<file path="config.mk">
export PLATFORM = ihp-sg13g2
export DESIGN_NAME = mem_read_align
export DESIGN_NICKNAME = d
export VERILOG_FILES = /design/src/rtl/mem_read_align.sv
export SDC_FILE = /design/constraint.sdc
export NUM_CORES = 1
export LEC_CHECK = 0
export BUFFER_PORTS_ARGS = -buffer_cell sg13g2_buf_2
export CAP_MARGIN = 20
export CELL_PAD_IN_SITES_DETAIL_PLACEMENT = 1
export CELL_PAD_IN_SITES_GLOBAL_PLACEMENT = 2
export CORE_UTILIZATION = 33
export CTS_CLUSTER_SIZE = 4
export DETAILED_ROUTE_END_ITERATION = 16
export MAX_ROUTING_LAYER = Metal4
export PLACE_DENSITY = 0.89
export SETUP_SLACK_MARGIN = 0.3
export SLEW_MARGIN = 20
export SYNTH_ARGS = -nofsm -noshare
export SYNTH_HDL_FRONTEND = slang
export SYNTH_SLANG_ARGS = --single-unit
</file>
<file path="constraint.sdc">
create_clock -name clk -period 2.3 [get_ports clk]
set_input_delay 0.23 -clock clk [delete_from_list [all_inputs] [get_ports clk]]
set_output_delay 0.23 -clock clk [all_outputs]
set_load 0.02 [all_outputs]
</file>
<file path="src/rtl/mem_read_align.sv">
// mem_read_align: load path of the data-memory interface.
// Takes one load at a time, issues a word-aligned read, then extracts the
// byte/halfword/word, sign- or zero-extends it and hands it to writeback.
// Misaligned loads and illegal funct3 values come back as alignment
// exceptions without any memory access.
// Build option: define MISALIGNED_LOAD_EN to accept misaligned halfword and
// word loads. Loads that straddle a word boundary then take a second read.
module mem_read_align #(
    parameter int TAG_W = 5
) (
    input  logic             clk,
    input  logic             rst,
    input  logic             req_valid,
    output logic             req_ready,
    input  logic [31:0]      req_addr,
    input  logic [2:0]       req_format,
    input  logic [TAG_W-1:0] req_tag,
    output logic             mem_req,
    output logic [31:0]      mem_addr,
    input  logic             mem_gnt,
    input  logic             mem_rvalid,
    input  logic [31:0]      mem_rdata,
    output logic             rsp_valid,
    input  logic             rsp_ready,
    output logic [31:0]      rsp_data,
    output logic [TAG_W-1:0] rsp_tag,
    output logic             rsp_except
);

    typedef enum logic [2:0] {
        IDLE  = 3'd0,
        REQ   = 3'd1,
        WAIT  = 3'd2,
        RESP  = 3'd3
`ifdef MISALIGNED_LOAD_EN
        ,
        REQ2  = 3'd4,
        WAIT2 = 3'd5
`endif
    } state_t;

    state_t            state_q;
    state_t            state_d;
    logic [31:0]       addr_q;
    logic [2:0]        fmt_q;
    logic [TAG_W-1:0]  tag_q;
    logic [31:0]       data_q;
    logic              except_q;
    logic              accept_exc;
    logic [31:0]       word_addr;

    assign word_addr  = {addr_q[31:2], 2'b00};
    assign rsp_data   = data_q;
    assign rsp_tag    = tag_q;
    assign rsp_except = except_q;

    // funct3 values 011, 110 and 111 are not loads in any configuration
    function automatic logic fmt_illegal(input logic [2:0] fmt);
        return (fmt == 3'b011) || (fmt[2:1] == 2'b11);
    endfunction

    // Shift the {hi,lo} byte window down by the byte offset, then extend.
    // Only the low 24 bits of hi can ever reach the result.
    function automatic logic [31:0] align_extend(input logic [23:0] hi,
                                                 input logic [31:0] lo,
                                                 input logic [1:0]  off,
                                                 input logic [2:0]  fmt);
        logic [31:0] s;
        case (off)
            2'd0:    s = lo;
            2'd1:    s = {hi[7:0],  lo[31:8]};
            2'd2:    s = {hi[15:0], lo[31:16]};
            default: s = {hi[23:0], lo[31:24]};
        endcase
        case (fmt[1:0])
            2'b00:   return {{24{~fmt[2] & s[7]}},  s[7:0]};
            2'b01:   return {{16{~fmt[2] & s[15]}}, s[15:0]};
            default: return s;
        endcase
    endfunction

`ifdef MISALIGNED_LOAD_EN
    logic crossing;

    // A load crosses into the next word when its last byte lies past offset 3
    always_comb begin
        crossing = ((fmt_q[1:0] == 2'b01) && (addr_q[1:0] == 2'b11)) ||
                   ((fmt_q[1:0] == 2'b10) && (addr_q[1:0] != 2'b00));
    end
`endif

    // Decide at accept time whether the incoming load must be refused
    always_comb begin
        accept_exc = fmt_illegal(req_format);
`ifndef MISALIGNED_LOAD_EN
        if ((req_format[1:0] == 2'b01) && req_addr[0]) begin
            accept_exc = 1'b1;
        end
        if ((req_format[1:0] == 2'b10) && (req_addr[1:0] != 2'b00)) begin
            accept_exc = 1'b1;
        end
`endif
    end

    // State register; reset aborts any load in flight
    always_ff @(posedge clk or posedge rst) begin
        if (rst) begin
            state_q <= IDLE;
        end else begin
            state_q <= state_d;
        end
    end

    // Next-state and handshake outputs, all derived from the current state
    always_comb begin
        state_d   = state_q;
        req_ready = 1'b0;
        mem_req   = 1'b0;
        mem_addr  = 32'h0;
        rsp_valid = 1'b0;
        case (state_q)
            IDLE: begin
                req_ready = 1'b1;
                if (req_valid) begin
                    state_d = accept_exc ? RESP : REQ;
                end
            end
            REQ: begin
                mem_req  = 1'b1;
                mem_addr = word_addr;
                if (mem_gnt) begin
                    state_d = WAIT;
                end
            end
            WAIT: begin
                if (mem_rvalid) begin
`ifdef MISALIGNED_LOAD_EN
                    state_d = crossing ? REQ2 : RESP;
`else
                    state_d = RESP;
`endif
                end
            end
            RESP: begin
                rsp_valid = 1'b1;
                if (rsp_ready) begin
                    state_d = IDLE;
                end
            end
`ifdef MISALIGNED_LOAD_EN
            REQ2: begin
                mem_req  = 1'b1;
                mem_addr = word_addr + 32'd4;
                if (mem_gnt) begin
                    state_d = WAIT2;
                end
            end
            WAIT2: begin
                if (mem_rvalid) begin
                    state_d = RESP;
                end
            end
`endif
            default: begin
                state_d = IDLE;
            end
        endcase
    end

`ifdef MISALIGNED_LOAD_EN
    logic [31:0] lo_q;

    // Low word of a boundary-crossing load, held while the high word is read
    always_ff @(posedge clk or posedge rst) begin
        if (rst) begin
            lo_q <= 32'h0;
        end else if ((state_q == WAIT) && mem_rvalid && crossing) begin
            lo_q <= mem_rdata;
        end
    end
`endif

    // Request capture at accept and result capture when read data returns
    always_ff @(posedge clk or posedge rst) begin
        if (rst) begin
            addr_q   <= 32'h0;
            fmt_q    <= 3'b000;
            tag_q    <= '0;
            data_q   <= 32'h0;
            except_q <= 1'b0;
        end else begin
            case (state_q)
                IDLE: begin
                    if (req_valid) begin
                        addr_q   <= req_addr;
                        fmt_q    <= req_format;
                        tag_q    <= req_tag;
                        except_q <= accept_exc;
                        data_q   <= 32'h0;
                    end
                end
                WAIT: begin
`ifdef MISALIGNED_LOAD_EN
                    if (mem_rvalid && !crossing) begin
`else
                    if (mem_rvalid) begin
`endif
                        data_q <= align_extend(24'h0, mem_rdata, addr_q[1:0], fmt_q);
                    end
                end
`ifdef MISALIGNED_LOAD_EN
                WAIT2: begin
                    if (mem_rvalid) begin
                        data_q <= align_extend(mem_rdata[23:0], lo_q, addr_q[1:0], fmt_q);
                    end
                end
`endif
                default: begin
                end
            endcase
        end
    end

endmodule

</file>
==> results of run 1 <==
==> cells by family after synthesis <==
kind of cell | count (synthesis) | share of synthesized area [%]
simple gates | 80 | 10.64
flops | 75 | 55.55
mux | 72 | 20.35
compound gates | 50 | 8.408
buf+inv | 37 | 4.938
other cells | 1 | 0.1097
==> worst max-delay path: stages (launching register included) <==
cell	delay (ns)
dfrbpq_1	0.24
nor2b_1	0.32
buf_1	0.20
buf_1	0.17
and2_1	0.12
buf_2	0.10
==> state kept, by name, summed over array words and instances, names as in the netlist <==
name and count:
fmt_q 3, rsp_tag 5, rsp_except 1, rsp_data 32
addr_q 32, state_q 2
==> where the power goes <==
part           switching (uW)  internal (uW)
clock network             428           1050
registers                 251           2610
logic                    1010            973
==> final timing paths <==
kind	endpoint	cells after the start
worst min-delay path	addr_q[2]	2
max in group asynchronous	fmt_q[2]	4
worst min register to register	rsp_data[12]	2
worst max register to register	rsp_data[1]	6
min in group asynchronous	rsp_data[31]	2
worst max-delay path	mem_addr[28]	5
==> Yosys cell counts (all sizes together) <==
cell     n  area [um^2]
mux4     2        76.20
nand2b   2        18.14
a221oi   9        130.6
inv     14        78.02
nor2b    1        9.072
dfrbpq  75         3674
or2      1        9.072
and2    33        299.4
nand2   28        203.2
a22oi   24        260.4
nor2     5        36.29
a21oi    3        27.22
nand3b   2        25.40
buf     23        248.6
mux2    70         1270
a21o     3        38.10
o21ai   11        99.79
nor3     5        59.88
tielo    1        7.258
nor4     3        43.55
==> metrics by stage <==
stage	util (%)	std cells	hold slack, ns	instance area [um^2]	power [uW]
5_1_grt	44.28	497	0.1107	8740	6622
3_5_place_dp	40.35	475	0.2826	7963	4879
2_1_floorplan	-	316	0.2981	6623	4187
4_1_cts	44.28	497	0.1098	8740	6376
6_report	44.28	497	0.1311	8740	6311
3_3_place_gp	40.35	475	0.2752	7963	4821
==> cell type report <==
type                    count  area [um^2]
fillers                  1324        11000
clock buffers              17        749.3
flip-flops and latches     75         3674
inverters                  14        78.02
tie cells                   2        14.52
multi-input cells         202         2607
clock inverters             5        27.22
repair buffers            182         1589
==> per-layer routing <==
layer   up-vias  GRT usage [%]
Metal3       27          12.40
Metal1     1535              -
Metal4        0        0.05814
Metal2     1319          16.60
Metal5        -              -
==> flow_metrics.tcl, run 1 <==
set metrics [dict create \
    max-clock-path-buffers 2 \
    nNetsFinal 572 \
    die_y_um 176.6 \
    outcome "finished with violations" \
    drc 0 \
    rsz0062_at_grt "no" \
    max_slew_margin_pct 84.67 \
    path_max_fanout 8 \
    ff2ff_setup_slack_ns 0.88 \
    drive_above_1_share_pct 34.00 \
    drt-total-wl_um 16510 \
    ioPinCount 151 \
    setup_ws_ns 0.6324 \
    power.leakage_uw 0.7113 \
    first_iter_violations 211 \
    yosysSeqAreaShare_pct 55.55 \
    routed.top_layer "Metal4" \
    num_rows 37 \
    first_pass_iters 4 \
    synth-seq-cells 75 \
    tns_ns 0 \
    grt_pass1_vias 3276 \
    preCtsSetupSlack_ns 0.9109 \
    path_clk_slew_ns 0.03 \
    diodes 0 \
    dp.final_hpwl_um 13740 \
    nWellTaps 0 \
    gp_congestion 0.7157 \
    timing.final.crit_share_pct 72.51 \
    cp-startpoint "state_q[0]" \
    io_buffer_count 148 \
    crit_required_ns 2.07 \
    fmax_mhz 599.7 \
    syn_avg_cell_area_um2 21.00 \
    drv_cap 0 \
    grt_max_degree 17 \
    antenna_found_initial 0 \
    worst_ep_arrival_time_ns 1.44 \
    via_count 2881 \
    reg2reg_from "addr_q[1]" \
    h-tree-depth 4 \
    drt-metal2-wl_um 8169 \
    violations "max-fanout violations" \
    power_density_mw_per_mm2 722.1 \
    hp-start "req_addr[2]" \
    overflow 0 \
    metal4WireLength_um 117 \
    syn_area_mm2 0.006615 \
    setup_viol 0 \
    cts_buffers 17 \
    start_util_pct 33.52 \
    vdd_drop_max_v 0.005544 \
    tightest_slew_ns 0.3844 \
    cts_tree "done" \
    start_kind "flip-flop" \
    final_antenna_net_count 0 \
    wl_metal3_um 8218 \
    drv_fanout 1 \
    fin_crit_ns 1.668 \
    track_usage_pct 9.934 \
    ctsHoldBuffers 0 \
    cts_setup_buffers 0 \
    crit_type "flip-flop to output pin" \
    layout_commonest_cell "buf_2" \
    area_growth_pct 32.12 \
    cts_resized 0 \
    dieArea_mm2 0.03118 \
    root_buffer "buf_8" \
    endpoint_kind "output pin" \
    final_cell_mix "buf_2 (148), dfrbpq_1 (75), mux2_1 (70), buf_1 (34), and2_1 (33)" \
    core-area_mm2 0.01974 \
    hp-class "input pin to flip-flop" \
    clock_sinks 75 \
    insertion_delay_ns 0.29 \
    synth_warnings 1 \
    timing.final.max_slew_violations 0 \
    wl_per_cell_um 33.21 \
    syn_inst 315 \
    skew_ns 0.006496 \
    hold_viol_final 0 \
    die_w_um 176.6 \
    synth.distinct_cells 26 \
    grt_pass1_wl_um 24520 \
    via_per_inst 5.797 \
]
Power figures use the tool's default switching activity.
==> run 2, diff against run 1 <==
- CORE_UTILIZATION: 33 -> 30
- PLACE_DENSITY: 0.89 -> 0.86
- clock period: 2.3 -> 1.4 ns (I/O delays scaled with it)
==> flow_metrics.tcl, run 2 (same netlist as run 1, synthesis figures left out) <==
set metrics [dict create \
    outcome "finished with violations" \
    violations "max-fanout violations" \
    power.leakage_uw 0.7792 \
    layout_commonest_cell "buf_2" \
    drv_cap 0 \
    hold_viol_final 0 \
    combPwrFrac_pct 36.1 \
    wl_metal3_um 8727 \
    clockPowerShare_pct 21.8 \
    skew_ns 0.004496 \
    nNetsFinal 594 \
    wl_per_cell_um 33.75 \
    first_pass_iters 4 \
    drc 0 \
    metal4WireLength_um 96 \
    gp_congestion 0.7312 \
    drt-metal2-wl_um 8694 \
    drv_fanout 1 \
    vdd_drop_max_v 0.03465 \
    path_clk_slew_ns 0.03 \
    max-clock-path-buffers 2 \
    tns_ns 0 \
    p_sw_uw 2958 \
    overflow 0 \
    core-area_mm2 0.02124 \
    first_iter_violations 150 \
    die_w_um 183.5 \
    grt_pass1_vias 3459 \
    design_power_total_uw 11140 \
    area_growth_pct 41.88 \
    tightest_slew_ns 0.4056 \
    num_rows 38 \
    ioPinCount 151 \
    cts_buffers 17 \
    via_count 3026 \
    io_buffer_count 148 \
    drt-total-wl_um 17520 \
    grt_max_degree 17 \
    dp.final_hpwl_um 13940 \
    power_density_mw_per_mm2 1186 \
    drive_above_1_share_pct 39.88 \
    setup_viol 0 \
    grt_pass1_wl_um 25710 \
    fmax_mhz 874.5 \
    insertion_delay_ns 0.29 \
    rsz0062_at_grt "yes" \
    endpoint_kind "output pin" \
    worst_ep_arrival_time_ns 1.00 \
    start_kind "flip-flop" \
    timing.final.max_slew_violations 0 \
    antenna_found_initial 0 \
    nWellTaps 0 \
    final_antenna_net_count 0 \
    swShare_pct 26.56 \
    start_util_pct 31.15 \
    p_int_uw 8177 \
    h-tree-depth 4 \
    ctsHoldBuffers 0 \
    clock_sinks 75 \
    track_usage_pct 9.539 \
    final_cell_mix "buf_2 (146), dfrbpq_1 (71), mux2_1 (70), and2_1 (31), buf_1 (30)" \
    crit_required_ns 1.26 \
    path_max_fanout 6 \
    die_y_um 183.5 \
    root_buffer "buf_8" \
    crit_type "flip-flop to output pin" \
    via_per_inst 5.830 \
    cts_tree "done" \
    hp-class "input pin to flip-flop" \
    fin_crit_ns 1.143 \
    dieArea_mm2 0.03367 \
    pwr-share-seq_pct 42.1 \
    timing.final.crit_share_pct 81.68 \
    diodes 0 \
    max_slew_margin_pct 83.82 \
]
==> run 2: cell type report <==
cell class	count	area [um^2]
clock inverters	5	27.22
repair buffers	204	2201
tie cells	2	14.52
fillers	1410	11850
flip-flops and latches	75	3681
clock buffers	17	749.3
inverters	14	79.83
multi-input cells	202	2633
==> run 2: power groups by stage <==
| stage | combinational [uW] | clock (uW) | sequential, uW |
|---|---|---|---|
| after floorplan | 2070 | 0 | 4800 |
| after global placement | 3280 | 0 | 4700 |
| after detailed placement | 3380 | 0 | 4700 |
| after CTS | 3780 | 2470 | 4700 |
| after global routing | 4310 | 2560 | 4790 |
| final | 4020 | 2430 | 4690 |
==> run 2: final timing paths <==
kind	endpoint	cells past startpoint	from	slack, ns
max in group asynchronous	addr_q[4]	4	rst	0.80
worst min register to register	rsp_data[11]	2	rsp_data[11]	0.29
worst max register to register	rsp_data[30]	8	state_q[0]	0.26
min in group asynchronous	addr_q[24]	2	rst	0.13
worst max-delay path	mem_addr[20]	5	state_q[0]	0.26
worst min-delay path	rsp_tag[2]	2	req_tag[2]	0.04
==> run 2: metrics by stage <==
stage          instances  hold slack [ns]  util, %  cell area [um^2]  worst slack [ns]
2_1_floorplan        316           0.2683        -              6624            0.3764
3_3_place_gp         484           0.2788    37.91              8050            0.2404
3_5_place_dp         484           0.2871    37.91              8050            0.1890
4_1_cts              513          0.02662    43.09              9150            0.2790
5_1_grt              519          0.01905    44.20              9386            0.2022
6_report             519          0.04243    44.20              9386            0.2565
==> run 2: critical path, cell delays in order (launching register included) <==
cell	delay (ns)
dfrbpq_2	0.19
nor2b_2	0.12
buf_8	0.12
buf_1	0.09
and2_2	0.12
buf_8	0.08
==> run 2: what timing repair did <==
item,CTS,global route
setup buffers,7,6
resized for setup,32,24
pin swaps,4,12
setup endpoints to repair,84,93
==> run 2: per-layer routing <==
layer | part of all wire, % | global-route usage (%)
Metal5 | 0 | -
Metal4 | 0.55 | 0
Metal3 | 50 | 12.18
Metal2 | 50 | 15.67
==> run 3, diff against run 2 <==
- clock period: 1.4 -> 0.9 ns (I/O delays scaled with it)
==> flow_metrics.tcl, run 3 (same netlist as run 1, synthesis figures left out) <==
set metrics [dict create \
    outcome "finished with violations" \
    violations "max-fanout violations, negative setup slack" \
    worst_ep_arrival_time_ns 1.05 \
    antenna_found_initial 0 \
    track_usage_pct 11.05 \
    hp-start "req_format[1]" \
    die_w_um 183.5 \
    root_buffer "buf_8" \
    holdPathStages 2 \
    grt_pass1_wl_um 29920 \
    drv_fanout 1 \
    gp_congestion 0.7061 \
    wl_per_cell_um 32.84 \
    hold_viol_final 0 \
    die_y_um 183.5 \
    dp.final_hpwl_um 13980 \
    ioPinCount 151 \
    rsz0062_at_grt "yes" \
    ff2ff_setup_slack_ns -0.21 \
    cts_buffers 17 \
    ff2ff_path_depth 9 \
    reg2reg_from "state_q[0]" \
    hp-class "input pin to flip-flop" \
    dieArea_mm2 0.03367 \
    first_iter_violations 170 \
    power.leakage_uw 0.6741 \
    max-clock-path-buffers 2 \
    fin_area_mm2 0.01201 \
    setup_viol 108 \
    layout_commonest_cell "buf_2" \
    nWellTaps 0 \
    endpoint_kind "output pin" \
    drc 0 \
    insertion_delay_ns 0.29 \
    clock_sinks 75 \
    overflow 0 \
    setup_ws_ns -0.2431 \
    first_pass_iters 6 \
    tightest_slew_ns 0.3575 \
    timing.final.max_slew_violations 0 \
    io_buffer_count 148 \
    placed_area_mm2 0.008553 \
    min_to "fmt_q[1]" \
    drv_cap 0 \
    fmax_mhz 874.8 \
    drive_above_1_share_pct 47.45 \
    power_density_mw_per_mm2 1727 \
    via_per_inst 5.489 \
    start_util_pct 31.15 \
    fillers 1257 \
    skew_ns 0.005986 \
    design_power_total_uw 20740 \
    via_count 3447 \
    crit_type "flip-flop to output pin" \
    holdWs_ns 0.009541 \
    area_growth_pct 81.51 \
    num_rows 38 \
    diodes 0 \
    r2r_end "rsp_data[18]" \
    timing.final.crit_share_pct 127.0 \
    start_kind "flip-flop" \
    fin_crit_ns 1.143 \
    drt-total-wl_um 20630 \
    grt_max_degree 17 \
    path_max_fanout 8 \
    h-tree-depth 4 \
    final_antenna_net_count 0 \
    max_slew_margin_pct 85.74 \
    cts_tree "done" \
    final_cell_mix "buf_2 (101), buf_8 (90), buf_1 (71), mux2_1 (70), dfrbpq_2 (42)" \
    grt_pass1_vias 3878 \
    vdd_drop_max_v 0.03762 \
    path_clk_slew_ns 0.03 \
    core-area_mm2 0.02124 \
    nNetsFinal 693 \
    crit_required_ns 0.81 \
    preCtsSetupSlack_ns -0.1334 \
]
run 3: cell types whose count changed in the layout (fill, tap and decap cells not counted), sizes merged:
cell / previous run / this run
buf: 221 / 291
dlygate4sd3: 0 / 39
run 3: worst max-delay path by stage:
stage                     slack [ns]  cells after the start      endpoint  startpoint
final                          -0.24                      6  mem_addr[24]  state_q[0]
after global placement         -0.09                      5  rsp_data[15]   addr_q[0]
after detailed placement       -0.13                      5  rsp_data[13]   addr_q[0]
after floorplan                -0.06                      6  rsp_data[24]  state_q[1]
after CTS                      -0.23                      6  mem_addr[22]  state_q[0]
after global routing           -0.30                      6  mem_addr[24]  state_q[0]
run 3: metal layers:
layer,up-vias,track usage [%],wire (um),part of all wire (%)
Metal5,-,-,0,0
Metal3,33,12.65,8933,43
Metal2,1624,20.03,11520,56
Metal4,0,0,170,0.82
Metal1,1790,-,-,-
run 3: where the power goes:
group	total [uW]	internal [uW]	switching, uW
combinational	9210	5830	3380
sequential	7570	6810	765
clock	3960	2800	1170
run 3: critical path, stage by stage (launching register included):
cell,delay (ns)
dfrbpq_2,0.19
buf_8,0.07
nor2b_2,0.11
buf_8,0.11
buf_16,0.08
and2_1,0.11
buf_8,0.09
run 3: cell type report:
class                           instances  area [um^2]  area share, %
Clock inverter                          5        27.22         0.2267
Clock buffer                           27        821.9          6.845
Timing Repair Buffer                  303         4592          38.24
Multi-Input combinational cell        202         2711          22.57
Inverter                               14        90.72         0.7555
Sequential cell                        75         3750          31.23
Tie cell                                2        14.52         0.1209
run 3: stage by stage:
stage | setup TNS, ns | instances | utilization (%)
CTS | -13.46 | 612 | 53.64
floorplan | -0.7658 | 316 | -
finish | -18.00 | 628 | 56.54
global placement | -2.779 | 505 | 40.28
global route | -23.38 | 628 | 56.54
detailed placement | -4.392 | 505 | 40.28
run 3: what timing repair did:
| item | CTS | global route |
|---|---|---|
| setup buffers | 37 | 15 |
| hold endpoints to repair | 38 | 1 |
| endpoints found under the setup margin | 146 | 146 |
| hold buffers | 38 | 1 |
| resized for setup | 130 | 49 |
| cloned | 0 | 0 |
| pin swaps | 30 | 32 |
